This run uses the IHP SG13G2 PDK with a modified .lib file. The gates' delay, capacitance and power values were changed, so the results differ from those of the original IHP SG13G2. The other PDK files (.lef, .gds, wire RC) are unchanged.

`src/rtl/cpu_supervisor.sv`:
```
// cpu_supervisor: host-side run controller for the CSM cpu core.
// Sequences the core's run request after a start-up delay, waits for the
// running acknowledge, counts run cycles and latches the pass/fail verdict.
// Optional feature macro: SUP_WATCHDOG_EN adds a START+RUN watchdog abort.
module cpu_supervisor #(
  parameter int unsigned STARTUP_DELAY  = 3,
  parameter int unsigned TIMEOUT_CYCLES = 1024,
  parameter int unsigned CNT_W          = 16
) (
  input  logic             i_clk,
  input  logic             i_rst,
  input  logic             i_start,
  output logic             o_run,
  input  logic             i_running,
  input  logic             i_status,
  output logic             o_done,
  output logic             o_passed,
  output logic             o_timeout,
  output logic [CNT_W-1:0] o_cycles
);

  // A zero start-up delay is treated as a single cycle.
  localparam int unsigned DLY_LAST = (STARTUP_DELAY == 0) ? 0 : STARTUP_DELAY - 1;
  localparam logic [CNT_W-1:0] CYC_MAX = '1;

  typedef enum logic [1:0] {
    ST_DELAY = 2'd0,
    ST_START = 2'd1,
    ST_RUN   = 2'd2,
    ST_DONE  = 2'd3
  } state_t;

  state_t           state;
  logic [CNT_W-1:0] dly_cnt;
  logic             wd_expired;

`ifdef SUP_WATCHDOG_EN
  // Watchdog counter is widened if needed so the terminal count is always reachable.
  localparam int unsigned WD_BITS = $clog2(TIMEOUT_CYCLES + 1);
  localparam int unsigned WD_W    = (WD_BITS > CNT_W) ? WD_BITS : CNT_W;
  localparam int unsigned WD_LAST = (TIMEOUT_CYCLES == 0) ? 0 : TIMEOUT_CYCLES - 1;

  logic [WD_W-1:0] wd_cnt;

  // Count cycles spent in START+RUN; held at zero elsewhere so START entry sees 0.
  always_ff @(posedge i_clk or posedge i_rst) begin
    if (i_rst) begin
      wd_cnt <= '0;
    end else if (state == ST_START || state == ST_RUN) begin
      wd_cnt <= wd_cnt + WD_W'(1);
    end else begin
      wd_cnt <= '0;
    end
  end

  assign wd_expired = (wd_cnt == WD_W'(WD_LAST));
`else
  logic unused_timeout_cfg;

  assign wd_expired         = 1'b0;
  assign unused_timeout_cfg = (TIMEOUT_CYCLES != 0);
`endif

  // Run sequencer: state, delay counter and all registered outputs.
  always_ff @(posedge i_clk or posedge i_rst) begin
    if (i_rst) begin
      state     <= ST_DELAY;
      dly_cnt   <= '0;
      o_run     <= 1'b0;
      o_done    <= 1'b0;
      o_passed  <= 1'b0;
      o_timeout <= 1'b0;
      o_cycles  <= '0;
    end else begin
      case (state)
        ST_DELAY: begin
          if (dly_cnt == CNT_W'(DLY_LAST)) begin
            state   <= ST_START;
            dly_cnt <= '0;
            o_run   <= 1'b1;
          end else begin
            dly_cnt <= dly_cnt + CNT_W'(1);
          end
        end
        ST_START: begin
          if (wd_expired) begin
            state     <= ST_DONE;
            o_run     <= 1'b0;
            o_done    <= 1'b1;
            o_passed  <= 1'b0;
            o_timeout <= 1'b1;
          end else if (i_running) begin
            state <= ST_RUN;
          end
        end
        ST_RUN: begin
          if (o_cycles != CYC_MAX) begin
            o_cycles <= o_cycles + CNT_W'(1);
          end
          // A normal halt takes priority over a coincident watchdog expiry.
          if (!i_running) begin
            state     <= ST_DONE;
            o_run     <= 1'b0;
            o_done    <= 1'b1;
            o_passed  <= i_status;
            o_timeout <= 1'b0;
          end else if (wd_expired) begin
            state     <= ST_DONE;
            o_run     <= 1'b0;
            o_done    <= 1'b1;
            o_passed  <= 1'b0;
            o_timeout <= 1'b1;
          end
        end
        ST_DONE: begin
          if (i_start) begin
            state     <= ST_DELAY;
            dly_cnt   <= '0;
            o_done    <= 1'b0;
            o_passed  <= 1'b0;
            o_timeout <= 1'b0;
            o_cycles  <= '0;
          end
        end
        default: begin
          state   <= ST_DELAY;
          dly_cnt <= '0;
          o_run   <= 1'b0;
        end
      endcase
    end
  end

endmodule

```
`config.mk`:
```
export PLATFORM = ihp-sg13g2
export DESIGN_NAME = cpu_supervisor
export DESIGN_NICKNAME = d
export VERILOG_FILES = /design/src/rtl/cpu_supervisor.sv
export SDC_FILE = /design/constraint.sdc
export NUM_CORES = 1
export LEC_CHECK = 0
export BUFFER_PORTS_ARGS = -buffer_cell sg13g2_buf_2
export CAP_MARGIN = 0
export CORE_ASPECT_RATIO = 0.7
export CORE_UTILIZATION = 45
export DETAILED_ROUTE_END_ITERATION = 12
export LIB_FILES = /design/modified/sg13g2_stdcell_typ_1p20V_25C.lib
export PLACE_DENSITY = 0.69
export SYNTH_ARGS = -nofsm -noshare
export SYNTH_HDL_FRONTEND = slang
export SYNTH_SLANG_ARGS = --single-unit
```
`constraint.sdc`:
```
create_clock -name i_clk -period 2.25 [get_ports i_clk]
set_clock_uncertainty 0.2 [all_clocks]
set_input_delay 0.1125 -clock i_clk [delete_from_list [all_inputs] [get_ports i_clk]]
set_output_delay 0.1125 -clock i_clk [all_outputs]
set_load 0.02 [all_outputs]
```
`ihp-sg13g2_excerpts/config.mk`:
```
# From ihp-sg13g2/config.mk (excerpt)
# A value set with ?= is a default, which the design's own settings replace.
export DONT_USE_CELLS += \
sg13g2_lgcp_1 \
sg13g2_sighold \
sg13g2_slgcp_1 \
sg13g2_dfrbp_2
export MIN_ROUTING_LAYER    ?= Metal2
export MAX_ROUTING_LAYER    ?= Metal5
```
`ihp-sg13g2_excerpts/tech.lef`:
```
# From ihp-sg13g2/lef/sg13g2_tech.lef (excerpt)
LAYER Metal1
  TYPE ROUTING ;
  DIRECTION HORIZONTAL ;
  PITCH 0.42 ;
  WIDTH 0.16 ;
END Metal1
LAYER Metal2
  TYPE ROUTING ;
  DIRECTION VERTICAL ;
  PITCH 0.48 ;
  WIDTH 0.20 ;
END Metal2
LAYER Metal3
  TYPE ROUTING ;
  DIRECTION HORIZONTAL ;
  PITCH 0.42 ;
  WIDTH 0.20 ;
END Metal3
LAYER Metal4
  TYPE ROUTING ;
  DIRECTION VERTICAL ;
  PITCH 0.48 ;
  WIDTH 0.20 ;
END Metal4
LAYER Metal5
  TYPE ROUTING ;
  DIRECTION HORIZONTAL ;
  PITCH 0.42 ;
  WIDTH 0.20 ;
END Metal5
# From ihp-sg13g2/lef/sg13g2_stdcell.lef (excerpt)
SITE CoreSite
  CLASS CORE ;
  SIZE 0.48 BY 3.78 ;
END CoreSite
```
`ihp-sg13g2_excerpts/setRC.tcl`:
```
# From ihp-sg13g2/setRC.tcl (excerpt)
# Resistance in kohm and capacitance in pF, per um of wire. Final timing uses extracted values instead.
set_layer_rc -layer Metal2 -resistance 2.53519E-03 -capacitance 1.69121E-04
set_layer_rc -layer Metal3 -resistance 1.54329E-03 -capacitance 1.82832E-04
set_layer_rc -layer Metal4 -resistance 6.31424E-04 -capacitance 1.66454E-04
set_layer_rc -layer Metal5 -resistance 6.84051E-04 -capacitance 8.57431E-05
set_wire_rc -signal -resistance 2.07259E-03 -capacitance 1.73072E-04
set_wire_rc -clock -resistance 2.48603E-03 -capacitance 1.44812E-04
```
`ihp-sg13g2_excerpts/modified/cells.lib`:
```
/* modified .lib (not the original values) */
/* An excerpt, not the whole library; the values are the modified ones that the flow read. Cells:
   for some kinds of gate, the type with the most instances after synthesis of run 1. Some cells of
   the worst setup path after synthesis of run 1 are included. Delay tables are given for some arcs
   of that path, cut to the rows and columns near its slews and loads. Where several tables fit an
   arc's edges, the slowest sets its delay; tables that set no delay on this path are left out. The
   other tables are samples, cut to their first index points. Other cells, attributes and tables are
   omitted. */
/* /design/modified/sg13g2_stdcell_typ_1p20V_25C.lib (modified) */
library (sg13g2_stdcell_typ_1p20V_25C) {
  delay_model : table_lookup;
  capacitive_load_unit (1,pf);
  leakage_power_unit : "1pW";
  time_unit : "1ns";
  voltage_unit : "1V";
  nom_voltage : 1.2;
  power_lut_template (POWER_7x7ds1) {
    variable_1 : input_transition_time;
    variable_2 : total_output_net_capacitance;
  }
  lu_table_template (TIMING_DELAY_7x7ds1) {
    variable_1 : input_net_transition;
    variable_2 : total_output_net_capacitance;
  }
  power_lut_template (passive_POWER_7x1ds1) {
    variable_1 : input_transition_time;
  }
  cell (sg13g2_a21o_1) {
    area : 12.7008;
    pin (X) {
      direction : "output";
      function : "((A1*A2)+B1)";
      max_capacitance : 0.3;
      timing () {
        related_pin : "B1";
        timing_sense : positive_unate;
        timing_type : combinational;
        when : "(A1 * !A2)";
        cell_fall (TIMING_DELAY_7x7ds1) {
          index_1 ("0.0186, 0.0966");
          index_2 ("0.001, 0.0234");
          values ( \
            "0.073915, 0.126897", \
            "0.100491, 0.153779" \
          );
        }
      }
    }
    pin (A1) {
      direction : "input";
      capacitance : 0.00307087;
    }
    pin (A2) {
      direction : "input";
      capacitance : 0.00317229;
    }
    pin (B1) {
      direction : "input";
      capacitance : 0.00297374;
    }
  }
  cell (sg13g2_a21oi_1) {
    area : 9.072;
    cell_leakage_power : 152.254;
    pin (Y) {
      direction : "output";
      function : "!((A1*A2)+B1)";
      max_capacitance : 0.3;
    }
    pin (A1) {
      direction : "input";
      capacitance : 0.00340573;
    }
    pin (A2) {
      direction : "input";
      capacitance : 0.00344592;
    }
    pin (B1) {
      direction : "input";
      capacitance : 0.00325247;
    }
  }
  cell (sg13g2_and4_1) {
    area : 14.5152;
    cell_leakage_power : 177.734;
    pin (X) {
      direction : "output";
      function : "(A*B*C*D)";
      max_capacitance : 0.3;
      timing () {
        related_pin : "A";
        timing_sense : positive_unate;
        timing_type : combinational;
        cell_rise (TIMING_DELAY_7x7ds1) {
          index_1 ("0.0186, 0.0966");
          index_2 ("0.001, 0.0234");
          values ( \
            "0.0944399, 0.163219", \
            "0.119404, 0.188753" \
          );
        }
      }
    }
    pin (A) {
      direction : "input";
      capacitance : 0.00265414;
    }
    pin (B) {
      direction : "input";
      capacitance : 0.00279528;
    }
    pin (C) {
      direction : "input";
      capacitance : 0.00279013;
    }
    pin (D) {
      direction : "input";
      capacitance : 0.00279905;
    }
  }
  cell (sg13g2_buf_1) {
    area : 7.2576;
    cell_leakage_power : 112.523;
    pin (X) {
      direction : "output";
      function : "A";
      max_capacitance : 0.3;
      timing () {
        related_pin : "A";
        timing_sense : positive_unate;
        timing_type : combinational;
        cell_rise (TIMING_DELAY_7x7ds1) {
          index_1 ("0.0186, 0.0966, 0.174");
          index_2 ("0.001, 0.0234, 0.039");
          values ( \
            "0.0432398, 0.100324, 0.138235", \
            "0.0721876, 0.129828, 0.167801", \
            "0.0902956, 0.148578, 0.186478" \
          );
        }
      }
    }
    pin (A) {
      direction : "input";
      capacitance : 0.00219549;
    }
  }
  cell (sg13g2_dfrbpq_1) {
    area : 48.9888;
    cell_leakage_power : 944.455;
    pin (Q) {
      direction : "output";
      function : "IQ";
      max_capacitance : 0.3;
      timing () {
        related_pin : "CLK";
        timing_sense : non_unate;
        timing_type : rising_edge;
        cell_rise (TIMING_DELAY_7x7ds1) {
          index_1 ("0.0186, 0.0966");
          index_2 ("0.001, 0.0234, 0.039");
          values ( \
            "0.157875, 0.223772, 0.267521", \
            "0.195822, 0.262299, 0.306165" \
          );
        }
      }
    }
    pin (CLK) {
      direction : "input";
      capacitance : 0.00246502;
      internal_power () {
        rise_power (passive_POWER_7x1ds1) {
          index_1 ("0.0186, 0.0966, 0.174");
          values ( \
            "0.0108259, 0.0104473, 0.0104732" \
          );
        }
      }
    }
    pin (D) {
      direction : "input";
      capacitance : 0.00126346;
    }
    pin (RESET_B) {
      direction : "input";
      capacitance : 0.00452713;
    }
    ff (IQ,IQN) {
      clear : "RESET_B'";
      clocked_on : "CLK";
      next_state : "D";
    }
  }
  cell (sg13g2_inv_1) {
    area : 5.4432;
    cell_leakage_power : 79.384;
    pin (Y) {
      direction : "output";
      function : "!(A)";
      max_capacitance : 0.3;
      timing () {
        related_pin : "A";
        timing_sense : negative_unate;
        timing_type : combinational;
        cell_rise (TIMING_DELAY_7x7ds1) {
          index_1 ("0.0186, 0.0966, 0.174");
          index_2 ("0.001, 0.0234, 0.039");
          values ( \
            "0.0285849, 0.118007, 0.17811", \
            "0.0553684, 0.177057, 0.239555", \
            "0.0687484, 0.223832, 0.293619" \
          );
        }
      }
    }
    pin (A) {
      direction : "input";
      capacitance : 0.00301082;
    }
  }
  cell (sg13g2_mux2_1) {
    area : 18.144;
    cell_leakage_power : 206.925;
    pin (X) {
      direction : "output";
      function : "(!S*A0)+(S*A1)";
      max_capacitance : 0.3;
      timing () {
        related_pin : "S";
        timing_sense : negative_unate;
        timing_type : combinational;
        when : "(A0 * !A1)";
        cell_fall (TIMING_DELAY_7x7ds1) {
          index_1 ("0.0186, 0.0966");
          index_2 ("0.001, 0.0234");
          values ( \
            "0.115044, 0.169888", \
            "0.142753, 0.197538" \
          );
        }
      }
    }
    pin (A0) {
      direction : "input";
      capacitance : 0.00311422;
    }
    pin (A1) {
      direction : "input";
      capacitance : 0.00323076;
    }
    pin (S) {
      direction : "input";
      capacitance : 0.00565635;
    }
  }
  cell (sg13g2_nand2_1) {
    area : 7.2576;
    cell_leakage_power : 104.807;
    pin (Y) {
      direction : "output";
      function : "!(A*B)";
      max_capacitance : 0.3;
      internal_power () {
        related_pin : "B";
        rise_power (POWER_7x7ds1) {
          index_1 ("0.0186, 0.0966, 0.174");
          index_2 ("0.001, 0.0234");
          values ( \
            "0.00249359, 0.0026822", \
            "0.00229858, 0.00250818", \
            "0.0024473, 0.00242935" \
          );
        }
      }
    }
    pin (A) {
      direction : "input";
      capacitance : 0.0023376;
    }
    pin (B) {
      direction : "input";
      capacitance : 0.00241228;
    }
  }
  cell (sg13g2_nand4_1) {
    area : 10.8864;
    pin (Y) {
      direction : "output";
      function : "!(A*B*C*D)";
      max_capacitance : 0.3;
      timing () {
        related_pin : "B";
        timing_sense : negative_unate;
        timing_type : combinational;
        cell_fall (TIMING_DELAY_7x7ds1) {
          index_1 ("0.0186, 0.0966, 0.174");
          index_2 ("0.001, 0.0234");
          values ( \
            "0.0769211, 0.269134", \
            "0.104873, 0.303723", \
            "0.124779, 0.336523" \
          );
        }
      }
      timing () {
        related_pin : "D";
        timing_sense : negative_unate;
        timing_type : combinational;
        cell_rise (TIMING_DELAY_7x7ds1) {
          index_1 ("0.0186, 0.0966, 0.174");
          index_2 ("0.001, 0.0234");
          values ( \
            "0.0369109, 0.108125", \
            "0.0729848, 0.155474", \
            "0.0945606, 0.194838" \
          );
        }
      }
    }
    pin (A) {
      direction : "input";
      capacitance : 0.00232553;
    }
    pin (B) {
      direction : "input";
      capacitance : 0.00243838;
    }
    pin (C) {
      direction : "input";
      capacitance : 0.00245355;
    }
    pin (D) {
      direction : "input";
      capacitance : 0.00242947;
    }
  }
  cell (sg13g2_nor2_1) {
    area : 7.2576;
    cell_leakage_power : 153.408;
    pin (Y) {
      direction : "output";
      function : "!(A+B)";
      max_capacitance : 0.3;
      timing () {
        related_pin : "A";
        timing_sense : negative_unate;
        timing_type : combinational;
        cell_rise (TIMING_DELAY_7x7ds1) {
          index_1 ("0.0186, 0.0966");
          index_2 ("0.001, 0.0234");
          values ( \
            "0.0343973, 0.141792", \
            "0.0538007, 0.167313" \
          );
        }
      }
    }
    pin (A) {
      direction : "input";
      capacitance : 0.00322312;
    }
    pin (B) {
      direction : "input";
      capacitance : 0.0030942;
    }
  }
  cell (sg13g2_o21ai_1) {
    area : 9.072;
    cell_leakage_power : 112.71;
    pin (Y) {
      direction : "output";
      function : "!((A1+A2)*B1)";
      max_capacitance : 0.3;
      timing () {
        related_pin : "A1";
        timing_sense : negative_unate;
        timing_type : combinational;
        cell_rise (TIMING_DELAY_7x7ds1) {
          index_1 ("0.0186, 0.0966, 0.174");
          index_2 ("0.001, 0.0234");
          values ( \
            "0.0614942, 0.205737", \
            "0.0877204, 0.235549", \
            "0.104773, 0.261064" \
          );
        }
      }
      internal_power () {
        related_pin : "B1";
        rise_power (POWER_7x7ds1) {
          index_1 ("0.0186, 0.0966");
          index_2 ("0.001, 0.0234");
          values ( \
            "0.0024166, 0.00314943", \
            "0.00219775, 0.00281263" \
          );
        }
      }
    }
    pin (A1) {
      direction : "input";
      capacitance : 0.00360756;
    }
    pin (A2) {
      direction : "input";
      capacitance : 0.00357444;
    }
    pin (B1) {
      direction : "input";
      capacitance : 0.0034343;
    }
  }
  cell (sg13g2_or3_1) {
    area : 12.7008;
    cell_leakage_power : 152.404;
    pin (X) {
      direction : "output";
      function : "(A+B+C)";
      max_capacitance : 0.3;
      timing () {
        related_pin : "C";
        timing_sense : positive_unate;
        timing_type : combinational;
        cell_fall (TIMING_DELAY_7x7ds1) {
          index_1 ("0.174, 0.3294");
          index_2 ("0.001, 0.0234");
          values ( \
            "0.134779, 0.197655", \
            "0.163497, 0.228172" \
          );
        }
      }
    }
    pin (A) {
      direction : "input";
      capacitance : 0.00272394;
    }
    pin (B) {
      direction : "input";
      capacitance : 0.00265401;
    }
    pin (C) {
      direction : "input";
      capacitance : 0.00252323;
    }
  }
  cell (sg13g2_tielo) {
    area : 7.2576;
    cell_leakage_power : 82.1442;
    pin (L_LO) {
      direction : "output";
      function : "0";
    }
  }
  cell (sg13g2_xor2_1) {
    area : 14.5152;
    cell_leakage_power : 249.503;
    pin (X) {
      direction : "output";
      function : "(A^B)";
      max_capacitance : 0.3;
      timing () {
        related_pin : "A";
        timing_sense : non_unate;
        timing_type : combinational;
        cell_rise (TIMING_DELAY_7x7ds1) {
          index_1 ("0.0186, 0.0966");
          index_2 ("0.001, 0.0234");
          values ( \
            "0.0569644, 0.184947", \
            "0.0847194, 0.217054" \
          );
        }
      }
    }
    pin (A) {
      direction : "input";
      capacitance : 0.00540055;
    }
    pin (B) {
      direction : "input";
      capacitance : 0.00482747;
    }
  }
}
```
# results with the modified .lib
=== After elaboration in Yosys (flattened, before gate mapping) ===
Cells that the tools add are included.

* Eq/ne operators: 10
* Reductions and logical operators: 9
* Mux-type cells: 19
* Add/sub/neg operators: 2

{| class="wikitable"
|+ Operator list
! operator !! number
|-
| 16-bit one-hot mux with 2 select lines || 2
|-
| 16-bit 2-to-1 mux || 3
|-
| 16-bit by 1-bit adder with 16-bit output, second input constant || 2
|-
| 16-bit by 2-bit equality test with 1-bit output, second input constant || 1
|-
| 16-bit inequality test, second input constant || 1
|-
| 2-bit inequality test, second input constant || 5
|-
| 3-bit AND reduction || 3
|-
| 2-bit 2-to-1 mux || 4
|-
| 1-bit one-hot mux with 2 select lines || 4
|-
| 2-bit one-hot mux with 4 select lines || 1
|-
| 2-bit nonzero test || 3
|-
| 1-bit 2-to-1 mux || 5
|-
| 2-bit equality test, second input constant || 2
|-
| 4-bit AND reduction || 1
|-
| 2-bit by 1-bit equality test with 1-bit output, second input constant || 1
|-
| 2-bit zero test || 1
|-
| 2-bit AND reduction || 1
|}

* Bits of input ports: 5
* Bits in registers: 38

=== Depth between registers and ports, before layout ===
Gate-level depths: netlist of run 1.

* Depth in word-level cells: 3
* Depth in mapped cells: 7
* Depth with buffers taken out: 5

=== Worst setup path after synthesis of run 1 ===
No wires, ideal clock.

* Path kind: register to register
* From: reg o_cycles[8]
* To: reg o_cycles[9]
* Stages on the path, launching flop included: 6
* Data arrival time: 1.045 ns
* Setup time: 0.118 ns
* Path slack: 0.887 ns
* Required time: 1.932 ns
* Path buffers: 0
* Cells stage by stage: dfrbpq_1 nand4_1 or3_1 nand4_1 mux2_1 a21o_1

* Longest elaborated chain between the ends: 3
* Elaborated cells between the ends (all ways): 6

{| class="wikitable"
|+ Ends and longest elaborated chain
! element !! line !! source
|-
| start: declaration || 19 || <nowiki>output logic [CNT_W-1:0] o_cycles</nowiki>
|-
| start signal: assignment || 98 || <nowiki>o_cycles <= o_cycles + CNT_W'(1);</nowiki>
|-
| 16-bit by 1-bit adder with 16-bit output or 16-bit inequality test (tied branches) || 98, 97 ||
|-
| 16-bit 2-to-1 mux or 2-bit inequality test (tied branches) || -- ||
|-
| 16-bit one-hot mux with 2 select lines or 3-bit AND reduction (tied branches) || -- ||
|}

Parallel ways exist; a longest one is shown, timed or not. The select of a mux whose other input is x is not followed.
A chain may end at the register's enable or synchronous reset.

=== Final worst setup path of run 1 ===
* From: reg o_cycles[2]
* To: reg o_cycles[12]

Same word-level chain as after synthesis.

=== Use of the excerpt's cells after synthesis of run 1 ===
{| class="wikitable"
|+ Instances and area
! library cell !! number !! area of all instances (um^2)
|-
| dfrbpq_1 || 37 || 1812.6
|-
| nand2_1 || 24 || 174.2
|-
| nor2_1 || 23 || 166.9
|-
| o21ai_1 || 21 || 190.5
|-
| a21oi_1 || 17 || 154.2
|-
| inv_1 || 12 || 65.3
|-
| nand4_1 || 10 || 108.9
|-
| xor2_1 || 5 || 72.6
|-
| a21o_1 || 5 || 63.5
|-
| mux2_1 || 4 || 72.6
|-
| and4_1 || 4 || 58.1
|-
| buf_1 || 4 || 29.0
|-
| or3_1 || 3 || 38.1
|-
| tielo || 1 || 7.3
|-
| other types (21) || 59 || 644.0
|-
| total || 229 || 3657.7
|}

=== Worst setup path after synthesis of run 1, arc by arc ===
No wires, ideal clock.

* Path kind: register to register
* Launch clock arrival: 0.0000 ns

{| class="wikitable"
|+ Arcs
! library cell !! timing arc !! edge in and out !! input slew (ns) !! output load (pF) !! arc delay (ns)
|-
| dfrbpq_1 || CLK -> Q || rise -> rise || 0.0000 || 0.0362 || 0.2506
|-
| nand4_1 || B -> Y || rise -> fall || 0.1561 || 0.0206 || 0.3026
|-
| or3_1 || C -> X || fall -> fall || 0.2847 || 0.0172 || 0.2016
|-
| nand4_1 || D -> Y || fall -> rise || 0.0668 || 0.0057 || 0.0756
|-
| mux2_1 || S -> X || rise -> fall || 0.0653 || 0.0029 || 0.1363
|-
| a21o_1 || B1 -> X || fall -> fall || 0.0292 || 0.0013 || 0.0782
|}

* Data arrival time: 1.0449 ns
* Required time: 1.9316 ns
* Path slack: 0.8866 ns

# results with the modified .lib
==> results of run 1 <==
-- metrics by stage --
| stage | power [mW] | hold slack, ns | util, % | area [um^2] |
|---|---|---|---|---|
| after floorplan | 1.53 | 0.0223 | - | 3660 |
| after global placement | 1.68 | 0.0873 | 50.6 | 3890 |
| after detailed placement | 1.70 | 0.0902 | 50.6 | 3890 |
| after CTS | 2.03 | 0.0374 | 53.3 | 4100 |
| after global routing | 2.14 | 0.0503 | 53.3 | 4100 |
| final | 2.02 | 0.0225 | 53.3 | 4100 |
-- cells in the final DEF, fill, tap and decap left out, types with 3 or more instances in the layout --
cell	netlist	routed
a21o_1	5	5
a21oi_1	17	17
a22oi_1	4	4
and4_1	4	4
buf_1	4	15
buf_2	2	26
buf_4	1	9
dfrbpq_1	37	37
dlygate4sd3_1	0	3
inv_1	12	12
mux2_1	4	4
nand2_1	24	24
nand3_1	12	12
nand4_1	10	10
nor2_1	23	23
nor2b_1	7	7
nor3_1	9	9
nor4_1	6	6
o21ai_1	21	21
or3_1	3	3
xor2_1	5	5
-- cells by family after synthesis --
group / after synthesis / synth area share, %
simple gates: 112 / 28.8
xor+xnor: 7 / 2.78
mux: 4 / 1.98
compound gates: 47 / 12.3
buf+inv: 21 / 4.32
flops: 37 / 49.6
other cells: 1 / 0.198
-- sequential cells by signal (all words and copies together) (netlist names) --
signal / count
o_done: 1
o_run: 1
state: 2
dly_cnt: 16
o_passed: 1
o_cycles: 16
-- power by group through the flow --
stage / sequential [mW] / clock, mW / combinational [mW]
floorplan: 1.16 / 0 / 0.367
global placement: 1.14 / 0 / 0.535
detailed placement: 1.15 / 0 / 0.547
CTS: 1.14 / 0.331 / 0.559
global route: 1.16 / 0.360 / 0.620
finish: 1.14 / 0.323 / 0.555
-- Yosys cell counts, types with 2 or more instances --
| cell | instances |
|---|---|
| nand4_1 | 10 |
| nand2_1 | 24 |
| xnor2_1 | 2 |
| buf_2 | 2 |
| o21ai_1 | 21 |
| nor2_1 | 23 |
| a21oi_1 | 17 |
| and4_1 | 4 |
| or4_1 | 2 |
| nor4_1 | 6 |
| nand2b_1 | 2 |
| inv_1 | 12 |
| or3_1 | 3 |
| a21o_1 | 5 |
| buf_1 | 4 |
| nor4_2 | 2 |
| xor2_1 | 5 |
| nor2b_1 | 7 |
| dfrbpq_1 | 37 |
| mux2_1 | 4 |
| nor3_1 | 9 |
| a22oi_1 | 4 |
| nand3_1 | 12 |
-- per-layer routing --
| metal | vias up | wire [um] | track usage (%) |
|---|---|---|---|
| Metal2 | 754 | 3090 | 13.8 |
| Metal3 | 37 | 3200 | 10.9 |
| Metal4 | 0 | 242 | 0 |
| Metal1 | 930 | - | - |
| Metal5 | - | 0 | 0 |
-- area by class of cell --
cell class / count / area (um^2) / area share [%]
Clock buffer: 12 / 158 / 3.85
Inverter: 13 / 72.6 / 1.77
Multi-Input combinational cell: 170 / 1680 / 41.0
Sequential cell: 37 / 1810 / 44.2
Tie cell: 1 / 7.26 / 0.177
Timing Repair Buffer: 41 / 367 / 8.95
-- critical path: cells and delay by family, from the launching register on --
family	cells	cell delay, ns
buffers and inverters	1	0.03
muxes	1	0.17
DFF	1	0.24
and+or+nand+nor	3	0.85
-- path summary, 6_finish.rpt --
check | to | slack (ns)
worst min-delay path | o_cycles[7] | 0.02
min in group asynchronous | dly_cnt[6] | 0.14
max in group asynchronous | o_cycles[3] | 1.34
worst max register to register | o_cycles[12] | 0.63
worst min register to register | o_cycles[15] | 0.09
worst max-delay path | o_cycles[12] | 0.63
==> flow_metrics.tcl, run 1 <==
set metrics [dict create \
    routed_wl_um 6540 \
    worstSetupEndpointType "register" \
    vdd_drop_max_mv 9.38 \
    hold_class "input pin to register" \
    fmax_mhz 618 \
    drt.antenna.violating_nets 0 \
    cts_htree_levels 3 \
    power_density_nw_per_um2 493 \
    vias 1721 \
    die-area_um2 15800 \
    gp_congestion 0.471 \
    clock_latency_ns 0.19 \
    pre_cts_ws_ns 0.689 \
    die_h_um 110 \
    synth_cells 229 \
    max-slew-margin-rel_pct 83.1 \
    cts_buffers 9 \
    switching_share_pct 27.5 \
    wl_per_cell_um 23.9 \
    hold_buffers 3 \
    finalCriticalPeriod_ns 1.62 \
    area_delta_synth_final_pct 12.0 \
    grt_max_degree 9 \
    grt_pass1_wl_um 10800 \
    reg2regPathDepth 5 \
    ys.warnings.count 1 \
    regToRegStartpoint "o_cycles[2]" \
    final_layout_size_suffix_gt1_share_pct 15.3 \
    final_max_slew_viol_count 0 \
    cts.clk_slew.worst_paths_ns 0.04 \
    crit_slowest_cell "nand4_1" \
    io_buffers 23 \
    synthFlopType "dfrbpq_1" \
    tritoncts "built" \
    required_ns 2.12 \
    drv_cap 0 \
    coreArea_um2 7690 \
    n_antenna_cell 0 \
    hp-start "i_start" \
    clock-root-buffer "buf_4" \
    power_frac_seq_pct 56.5 \
    detail_route.drc_violations 0 \
    synth_top_cells_by_area "dfrbpq_1, o21ai_1, nand2_1" \
    cts_buffer_depth 2 \
    rsz0062_at_grt "false" \
    synth_top_area_share_pct 49.6 \
    ys_seq_elements 37 \
    gr-total-overflow 0 \
    p_sw_mw 0.556 \
    fin_nets 278 \
    power.share.combinational_pct 27.5 \
    fin_ws_ns 0.632 \
    synth_nets 234 \
    pin_count 25 \
    gr-usage-all-layers_pct 6.11 \
    die_w_um 143 \
    status "finished clean" \
    syn-cell-area_um2 3660 \
    start_kind "register" \
    ys_types 35 \
    p_clk_share_pct 16.0 \
    criticalPathCategory "register to register" \
    setup_tns_ns 0 \
    hold_depth 3 \
    critical_path_peak_fanout 6 \
    arrival_ns 1.49 \
    p_leak_nw 341 \
    hpwl_um 4920 \
    drv_fanout 0 \
    min_period_over_period_pct 71.9 \
    first_pass_iters 4 \
    antenna_found_initial 0 \
    cts_sinks 37 \
    syn_avg_cell_area_um2 16.0 \
    vias_per_cell 6.28 \
    p_int_mw 1.46 \
    post-place-cells 259 \
    initial_core_util_pct 47.6 \
    final_cells 274 \
    post-cts-setup-buffers 0 \
    cp-startpoint "o_cycles[2]" \
    setup_viol 0 \
    crit_chain "and4_2 -> nand4_1 -> nor4_2 -> mux2_1 -> inv_1" \
    fill_cells 450 \
    n_tap_cell 0 \
    grt_pass1_vias 1796 \
    num_rows 19 \
    tightest_slew_ns 0.424 \
    synth_area_leader_cell "dfrbpq_1" \
    synth-seq-area-share_pct 49.6 \
    cp_slowest_stage_delay_ns 0.39 \
    drt_iter0_drc 89 \
    hold_viol_final 0 \
    postCtsResizedCells 0 \
]
Note: power is estimated with default switching activity, not from simulation.
==> run 2: changes to the inputs <==
--- a/config.mk
+++ b/config.mk
@@ -5,6 +5,7 @@
 export SDC_FILE = /design/constraint.sdc
 export NUM_CORES = 1
 export LEC_CHECK = 0
+export ABC_AREA = 1
 export BUFFER_PORTS_ARGS = -buffer_cell sg13g2_buf_2
 export CAP_MARGIN = 0
 export CORE_ASPECT_RATIO = 0.7
==> constraint.sdc (replaced) <==
create_clock -name i_clk -period 1.5 [get_ports i_clk]
set_clock_uncertainty 0.2 [all_clocks]
set_input_delay 0.075 -clock i_clk [delete_from_list [all_inputs] [get_ports i_clk]]
set_output_delay 0.075 -clock i_clk [all_outputs]
set_load 0.02 [all_outputs]
# results with the modified .lib
==> run 2 against run 1 <==
  * The run now ends with setup timing unresolved
  * First-iteration DRC count down 3.4%
  * Fmax fell by 4.3%
  * Sequential share of layout area shrank 6.9 points
  * Utilization grew 11 points
  * Combinational power increased to 4.2 times the previous value
==> flow_metrics.tcl, run 2 <==
set metrics [dict create \
    gr-total-overflow 0 \
    p_leak_nw 284 \
    fin_ws_ns -0.191 \
    cp_common_cell "nor3_2" \
    start_kind "register" \
    clock-root-buffer "buf_4" \
    cts_buffer_depth 2 \
    ys.warnings.count 1 \
    arrival_ns 1.56 \
    final_layout_size_suffix_gt1_share_pct 27.5 \
    final_cells 378 \
    synth_common_cells "nor2_1, dfrbpq_1, nor3_1" \
    cp_slowest_stage_delay_ns 0.19 \
    gp_congestion 0.479 \
    io_buffers 23 \
    ys_types 24 \
    drt.antenna.violating_nets 0 \
    drv_cap 0 \
    setup_tns_ns -2.90 \
    tritoncts "built" \
    min_period_over_period_pct 113 \
    ys_seq_elements 37 \
    die-area_um2 15700 \
    worstSetupEndpointType "register" \
    critical_path_peak_fanout 7 \
    cts_sinks 37 \
    n_tap_cell 0 \
    vias 1997 \
    fmax_mhz 591 \
    pin_count 25 \
    synthFlopType "dfrbpq_1" \
    crit_slowest_cell "dfrbpq_2" \
    criticalPathCategory "register to register" \
    syn_avg_cell_area_um2 14.0 \
    status "complete, but fails checks" \
    hold_depth 2 \
    initial_core_util_pct 47.3 \
    clock_latency_ns 0.19 \
    r2r_slack_ns -0.19 \
    hold_class "register to register" \
    routed_wl_um 7240 \
    path_depth 15 \
    post-place-cells 332 \
    critPathTopFamily "simple AND/OR/NAND/NOR gates" \
    antenna_found_initial 0 \
    cts_buffers 9 \
    fin_nets 378 \
    vdd_drop_max_mv 7.32 \
    tightest_slew_ns 0.174 \
    final_common_cell "buf_1" \
    drv_fanout 0 \
    required_ns 1.37 \
    grt_max_degree 9 \
    violations "setup timing" \
    final_cell_mix "buf_1, nor2_1, nor3_1, buf_2, dfrbpq_1" \
    n_antenna_cell 0 \
    area_delta_synth_final_pct 34.9 \
    finalCriticalPeriod_ns 1.69 \
    grt_pass1_wl_um 11600 \
    synth_cells 259 \
    yosysMostFrequentCell "nor2_1" \
    max-slew-margin-rel_pct 93.1 \
    hpwl_um 5120 \
    crit_chain "nand2_2 -> nor3_2 -> nand3_1 -> buf_2 -> nor3_2 -> nand3_1 -> buf_2 -> nor3_2 -> nand3_1 -> nor3_2 -> nor2b_2 -> nor2b_2 -> buf_8 -> nor2_2 -> nor2_1" \
    die_w_um 142 \
    synth_nets 264 \
    cts.clk_slew.worst_paths_ns 0.04 \
    first_pass_iters 4 \
    detail_route.drc_violations 0 \
    gr-usage-all-layers_pct 6.41 \
    grt_pass1_vias 2073 \
    synth_top_area_share_pct 50.0 \
    reg2regPathDepth 15 \
    cts_htree_levels 3 \
    path_buf_inv 3 \
    hold_viol_final 0 \
    power_density_nw_per_um2 1000 \
    die_h_um 110 \
    coreArea_um2 7650 \
    setup_viol 16 \
    rsz0062_at_grt "true" \
    synth-seq-area-share_pct 50.0 \
    num_rows 19 \
    wl_per_cell_um 19.1 \
    syn-cell-area_um2 3620 \
    drt_iter0_drc 86 \
    synth_top_cells_by_area "dfrbpq_1, nor2_1, nor3_1" \
    synth_area_leader_cell "dfrbpq_1" \
    reg_top3 "dly_cnt x16, o_cycles x16, state x2" \
    vias_per_cell 5.28 \
    final_max_slew_viol_count 0 \
]
==> run 2: cell types whose count changed after synthesis, sizes merged, moves of 5 or more <==
| cell | previous run | this run |
|---|---|---|
| a21oi | 17 | 9 |
| and4 | 5 | 0 |
| inv | 13 | 37 |
| nand3 | 12 | 5 |
| nand4 | 10 | 2 |
| nor2 | 24 | 68 |
| nor3 | 10 | 41 |
| o21ai | 21 | 15 |
| xor2 | 5 | 0 |
==> run 2: path summary, 6_finish.rpt <==
check | start | end
min in group asynchronous | i_rst | state[1]
max reg2reg | o_cycles[1] | o_cycles[2]
min reg2reg | o_run | o_run
min | o_run | o_run
max in group asynchronous | i_rst | dly_cnt[4]
max | o_cycles[1] | o_cycles[2]
==> run 2: stage by stage <==
| stage | hold WS, ns | worst slack, ns | utilization (%) | cell area (um^2) | power [mW] |
|---|---|---|---|---|---|
| after detailed placement | 0.0430 | -0.177 | 55.4 | 4240 | 3.99 |
| final | 0.0986 | -0.191 | 63.8 | 4890 | 4.91 |
| after global routing | 0.115 | -0.329 | 63.8 | 4890 | 5.25 |
| after global placement | 0.0315 | -0.0643 | 55.4 | 4240 | 3.97 |
| after floorplan | -0.0257 | -0.273 | - | 3660 | 3.34 |
| after CTS | 0.0993 | -0.151 | 61.7 | 4720 | 4.72 |
==> run 2: tightest hold or removal path: cells and delay by family, from the launching register on <==
| kind | cells | cell delay [ns] |
|---|---|---|
| flip-flops | 1 | 0.18 |
| AND/OR/NAND/NOR | 1 | 0.05 |
| AO/OA/AOI/OAI | 1 | 0.04 |
==> run 2: cell families (layout without fill, tap and decap cells) <==
family	Yosys count	after routing	synth area share, %
DFF	37	37	50.0
AOI/OAI and AO/OA	27	27	7.01
and+or+nand+nor	152	152	35.7
other	1	1	0.200
buffers and inverters	42	161	7.06
==> run 2: per-layer routing <==
metal / vias to the layer above / share of wire, % / global-route usage (%) / wire [um]
Metal5: - / 0 / 0 / 0
Metal4: 0 / 0.76 / 0 / 55
Metal3: 14 / 45 / 10.9 / 3280
Metal2: 878 / 54 / 15.2 / 3900
Metal1: 1105 / - / - / -
==> run 2: what timing repair did <==
action / CTS / global route
resized for setup: 14 / 30
endpoints found under the setup margin: 17 / 24
hold buffers: 5 / 0
pin swaps: 2 / 8
setup buffers: 22 / 9
endpoints found under the hold margin: 6 / 0
==> run 2: cell type report <==
class	count	area (um^2)
clock buffers	16	187
flip-flops and latches	37	1820
inverters	37	223
repair buffers	108	951
fillers	420	2770
multi-input cells	179	1690
tie cells	1	7.26
==> run 2: power by group <==
group | switching (mW) | total [mW] | internal [mW]
registers | 0.171 | 2.05 | 1.88
logic | 1.19 | 2.32 | 1.13
clock network | 0.231 | 0.537 | 0.305
